File: src/rtl/program_loader.sv
// program_loader: 16x8 writable instruction store fed by a checksummed byte-stream loader.
// The CPU is held off the read port until a complete image with a matching checksum is present.
module program_loader #(
    parameter int ADRS_W  = 4,
    parameter int DATA_W  = 8,
    parameter int TIMEOUT = 1024
) (
    input  logic              clk,
    input  logic              reset_n,
    input  logic              load_start,
    input  logic              in_valid,
    input  logic [DATA_W-1:0] in_data,
    output logic              in_ready,
    input  logic [ADRS_W-1:0] cpu_adrs,
    output logic [DATA_W-1:0] cpu_inst,
    output logic              cpu_hold,
    output logic              load_done,
    output logic              load_err,
    output logic [ADRS_W:0]   load_count
);
    localparam int DEPTH = 2**ADRS_W;
    localparam int TMO_W = $clog2(TIMEOUT) + 1;
    localparam logic [TMO_W-1:0]  TMO_LAST = TMO_W'(TIMEOUT - 2);
    localparam logic [ADRS_W:0]   CHK_IDX  = (ADRS_W+1)'(DEPTH);

    typedef enum logic [2:0] {IDLE, LOAD, CHECK, DONE, ERROR} state_t;

    state_t                       state;
    logic [DEPTH-1:0][DATA_W-1:0] mem;
    logic [DATA_W-1:0]            acc;
    logic [DATA_W-1:0]            chk;
    logic [TMO_W-1:0]             tmo_cnt;
    logic                         xfer;

    // All handshake/status outputs decode straight from the state register.
    assign in_ready  = (state == LOAD);
    assign cpu_hold  = (state != DONE);
    assign load_done = (state == DONE);
    assign load_err  = (state == ERROR);
    assign xfer      = in_ready && in_valid;
    assign cpu_inst  = cpu_hold ? '0 : mem[cpu_adrs];

    always_ff @(posedge clk or negedge reset_n) begin
        if (!reset_n) begin
            state      <= IDLE;
            mem        <= '0;
            acc        <= '0;
            chk        <= '0;
            tmo_cnt    <= '0;
            load_count <= '0;
        end else begin
            case (state)
                IDLE, DONE, ERROR: begin
                    if (load_start) begin
                        state      <= LOAD;
                        load_count <= '0;
                        acc        <= '0;
                        tmo_cnt    <= '0;
                    end
                end
                LOAD: begin
                    if (xfer) begin
                        tmo_cnt    <= '0;
                        load_count <= load_count + 1'b1;
                        // Beat after the last word carries the checksum, not an instruction.
                        if (load_count == CHK_IDX) begin
                            chk   <= in_data;
                            state <= CHECK;
                        end else begin
                            mem[load_count[ADRS_W-1:0]] <= in_data;
                            acc <= acc + in_data;
                        end
                    end else if (tmo_cnt == TMO_LAST) begin
                        // Aborts on the idle cycle that would bring the count to TIMEOUT-1.
                        state <= ERROR;
                    end else begin
                        tmo_cnt <= tmo_cnt + 1'b1;
                    end
                end
                CHECK:   state <= (acc == chk) ? DONE : ERROR;
                default: state <= IDLE;
            endcase
        end
    end
endmodule
File: config.mk
export PLATFORM = asap7
export DESIGN_NAME = program_loader
export DESIGN_NICKNAME = d
export VERILOG_FILES = /design/src/rtl/program_loader.sv
export SDC_FILE = /design/constraint.sdc
export NUM_CORES = 1
export LEC_CHECK = 0
export BUFFER_PORTS_ARGS = -buffer_cell BUFx2_ASAP7_75t_R
export CORE_AREA = 1.2 1.2 17.7 17.9
export CORNER = TC
export CTS_CLUSTER_SIZE = 10
export DETAILED_ROUTE_END_ITERATION = 10
export DIE_AREA = 0 0 18.9 19.1
export PLACE_DENSITY = 0.79
export SYNTH_ARGS = -nofsm -noshare
export SYNTH_HDL_FRONTEND = slang
export SYNTH_SLANG_ARGS = --single-unit
export TNS_END_PERCENT = 20
File: constraint.sdc
# times in ps, capacitances in fF
create_clock -name clk -period 590 [get_ports clk]
set_input_delay 29.5 -clock clk [delete_from_list [all_inputs] [get_ports clk]]
set_output_delay 29.5 -clock clk [all_outputs]
set_load 5 [all_outputs]
==> flow_summary.yaml <==
status:
  outcome: "finished with violations"
  violations: "negative hold slack, max-slew violations"
floorplan:
  overall_die_area_um2: 361.0
  ios: 33
  fp.dieH_um: 19.10
  floorplan.rows: 61
  die_w_um: 18.90
  initial_core_utilization_pct: 49.32
  core_area_um2: 270.4
synth:
  yosys.cell_types.count: 42
  synthesis.area_um2: 133.3
  synth.ff_latch_count: 163
  synth_top_cells_by_count: "163 x DFFASRHQNx1_ASAP7_75t_R, 142 x AO21x1_ASAP7_75t_R, 93 x NOR2x1_ASAP7_75t_R"
  dominant_cells_by_area_after_synthesis: "DFFASRHQNx1_ASAP7_75t_R 46%, AO21x1_ASAP7_75t_R 9.3%, NOR2x1_ASAP7_75t_R 6.1%"
  synthesis.area_per_instance_um2: 0.1434
  synth-main-ff-cell: "DFFASRHQNx1_ASAP7_75t_R"
  synth-seq-area-share_pct: 46.34
  yosys.cell_count.top_type: "DFFASRHQNx1_ASAP7_75t_R"
  synth.top_cell.area_share_pct: 46.34
  synth-async-reset-ratio_pct: 100.0
  ys_warn_count: 1
  synth_top_cell_by_area: "DFFASRHQNx1_ASAP7_75t_R"
  synth_instances: 930
pwr:
  cell_leakage_power_uw: 0.1128
  power_report.internal_total_uw: 727.6
  combinationalPowerShare_pct: 33.7
  fin_total_pwr_uw: 1124
  netSwitchingFraction_pct: 35.25
  power_density_mw_per_mm2: 7653
  irDropWorstVdd_mv: 3.640
  clkPwrFrac_pct: 25.7
  power.net_switching_uw: 396.2
  share_seq_of_total_power_pct: 40.6
critical_path:
  criticalPathCategory: "register to register"
  worstReg2RegStart: "state[0]$_DFFE_PN0P_"
  crit_path_cell_trace: "INVx4 > AND4x2 > NAND2x1 > OR5x1 > NAND2x1 > OA21x2"
  critPathRequiredTime_ps: 656
  worst_path_dominant_cell_family: "simple AND/OR/NAND/NOR gates"
  timing.reg2reg.worst_path_depth: 6
  setup.worst_path.start: "state[0]$_DFFE_PN0P_"
  worst_path_largest_cell_delay_ps: 113
  most_used_cell_along_the_critical_path: "NAND2x1_ASAP7_75t_R"
  endpoint_kind: "register"
  timing.critical_path.arrival_ps: 474
  critPathLaunchType: "register"
  cp_num_cells: 6
  crit_path_top_delay_cell: "OR5x1_ASAP7_75t_R"
  worst-path-max-fanout: 16
  crit_buf_inv: 1
detailed_routing:
  drt.antenna.violating_nets: 0
  wl_per_cell_um: 2.148
  total_routed_wirelength_mm: 2.614
  drc: 0
  detail_route.first_pass.iterations: 4
  routed-via-count: 8890
  first_iter_violations: 302
  drt-vias-per-instance: 7.305
global_routing:
  maximum_number_of_pins_on_one_net_before_global_route_repair: 99
  grt_util_all_layers_pct: 8.654
  global_route_wire_length_before_repair_mm: 4.082
  vias_in_the_first_global_route: 7797
  grt_overflow_total: 0
sta:
  period_share_pct: 69.16
  tightest_slew_ps: 347.1
  finalClockSkew_ps: 7.573
  timing.final.ws_setup_ps: 182.0
  setup_viol_count_final: 0
  headroom_to_the_max_slew_limit_pct: -8.483
  final-max-slew-violation-count: 49
  post-route-min-period_ps: 408.0
  rsz0062_at_grt: "no"
  finalHoldViolCount: 12
  worst_slack_on_hold_paths_ps: -8.726
  setup_tns_ps: 0
  fmax_ghz: 2.451
place:
  finalWeightedCongestion: 0.5512
  numPortBuffers: 32
  detailedPlace.worstSlack_ps: 192.1
  dpl.hpwl_mm: 1.717
clocking:
  cts_hold_repair.buffers: 6
  tritoncts.num_buffers: 17
  clock_latency_of_the_later_clocked_register_in_the_worst_skew_pair_ps: 87
  clock_tree.buffer_depth: 2
  clock_tree.root_cell: "BUFx4_ASAP7_75t_R"
  cts.htree.levels: 4
  cts_resized: 0
  cts.clk_slew.worst_paths_ps: 20
  cts_setup_buffers: 0
  clock-sinks: 163
  tritoncts: "done"
run:
  drv_cap: 0
layout:
  fin_util_pct: 54.32
  diodes: 0
  area_growth_pct: 10.14
  design.final.nets: 1099
  nFillCells: 1323
  layout-drive-gt1-share_pct: 27.85
min_path:
  timing.hold.worst.class: "primary input to asynchronous set/reset pin"
## logic make-up after synthesis
kind of cell / Yosys count / share of synthesized area (%)
AOI/OAI and AO/OA: 302 / 22.74
and+or+nand+nor: 301 / 20.61
DFF: 163 / 46.34
buffers and inverters: 137 / 7.183
xor gates and xnor gates: 21 / 2.548
adders and majority gates: 5 / 0.5467
other: 1 / 0.03280
## area by class of cell
class	instances	area (um^2)	area share, %
tie cells	163	7.130	4.855
clock buffers	18	3.441	2.343
clock inverters	14	2.697	1.837
well taps	122	3.558	2.422
inverters	63	2.829	1.926
flip-flops and latches	163	61.79	42.07
repair buffers	45	3.485	2.373
multi-input cells	629	61.94	42.17
## sequential cells by signal, summed over array words and instances, names as in the netlist
| signal | count |
|---|---|
| mem | 128 |
| tmo_cnt | 11 |
| acc | 8 |
| chk | 8 |
| load_count | 5 |
| state | 3 |
## power groups by stage
stage / registers [uW] / clock network (uW) / logic, uW
3_3_place_gp: 462 / 0 / 371
3_5_place_dp: 463 / 0 / 375
5_1_grt: 460 / 299 / 396
2_1_floorplan: 450 / 0 / 354
4_1_cts: 456 / 289 / 377
6_report: 456 / 289 / 379
## worst register-to-register path, stage by stage (launching register included)
cell and delay [ps]:
DFFASRHQNx1_ASAP7_75t_R 83, INVx4_ASAP7_75t_R 18, AND4x2_ASAP7_75t_R 57, NAND2x1_ASAP7_75t_R 55, OR5x1_ASAP7_75t_R 113, NAND2x1_ASAP7_75t_R 36
OA21x2_ASAP7_75t_R 26
## final timing paths
path	to	slack, ps
setup / recovery	mem[2]$_DFFE_PN0P_	182
hold / removal	mem[116]$_DFFE_PN0P_	-9
setup reg to reg	mem[2]$_DFFE_PN0P_	182
hold reg to reg	tmo_cnt[7]$_DFFE_PN0P_	61
max in group asynchronous	acc[1]$_DFFE_PN0P_	447
min in group clk	chk[4]$_DFFE_PN0P_	2
## through the flow
stage | cell area, um^2 | instances
detailed placement | 140.1 | 1176
CTS | 146.6 | 1214
global placement | 140.1 | 1176
global route | 146.9 | 1217
floorplan | 140.4 | 1092
finish | 146.9 | 1217
## cell usage in the layout (no fill, tap or decap), drive strengths merged
cell / n
AND2: 61
OAI21: 27
TIEHI: 163
OA21: 67
AO221: 1
OA211: 45
CKINVDC: 5
NOR2: 93
XOR2: 13
OR5: 2
OAI22: 4
BUF: 63
INV: 72
NAND2: 82
OR4: 5
MAJ: 4
OA222: 1
AO32: 3
AND3: 25
AND4: 4
OR3: 18
AOI22: 1
OR2: 11
FA: 1
DFFASRHQN: 163
XNOR2: 8
AO21: 146
AO22: 3
AOI21: 4
## layer usage
metal / wire length [um] / vias up / global-route usage [%]
M7: 0 / - / 0
M6: 0 / 0 / 0
M5: 28 / 0 / 1.268
M4: 317 / 26 / 2.086
M3: 1300 / 601 / 17.46
M2: 968 / 5028 / 21.51
M1: - / 3235 / -
Power figures use the tool's default switching activity.
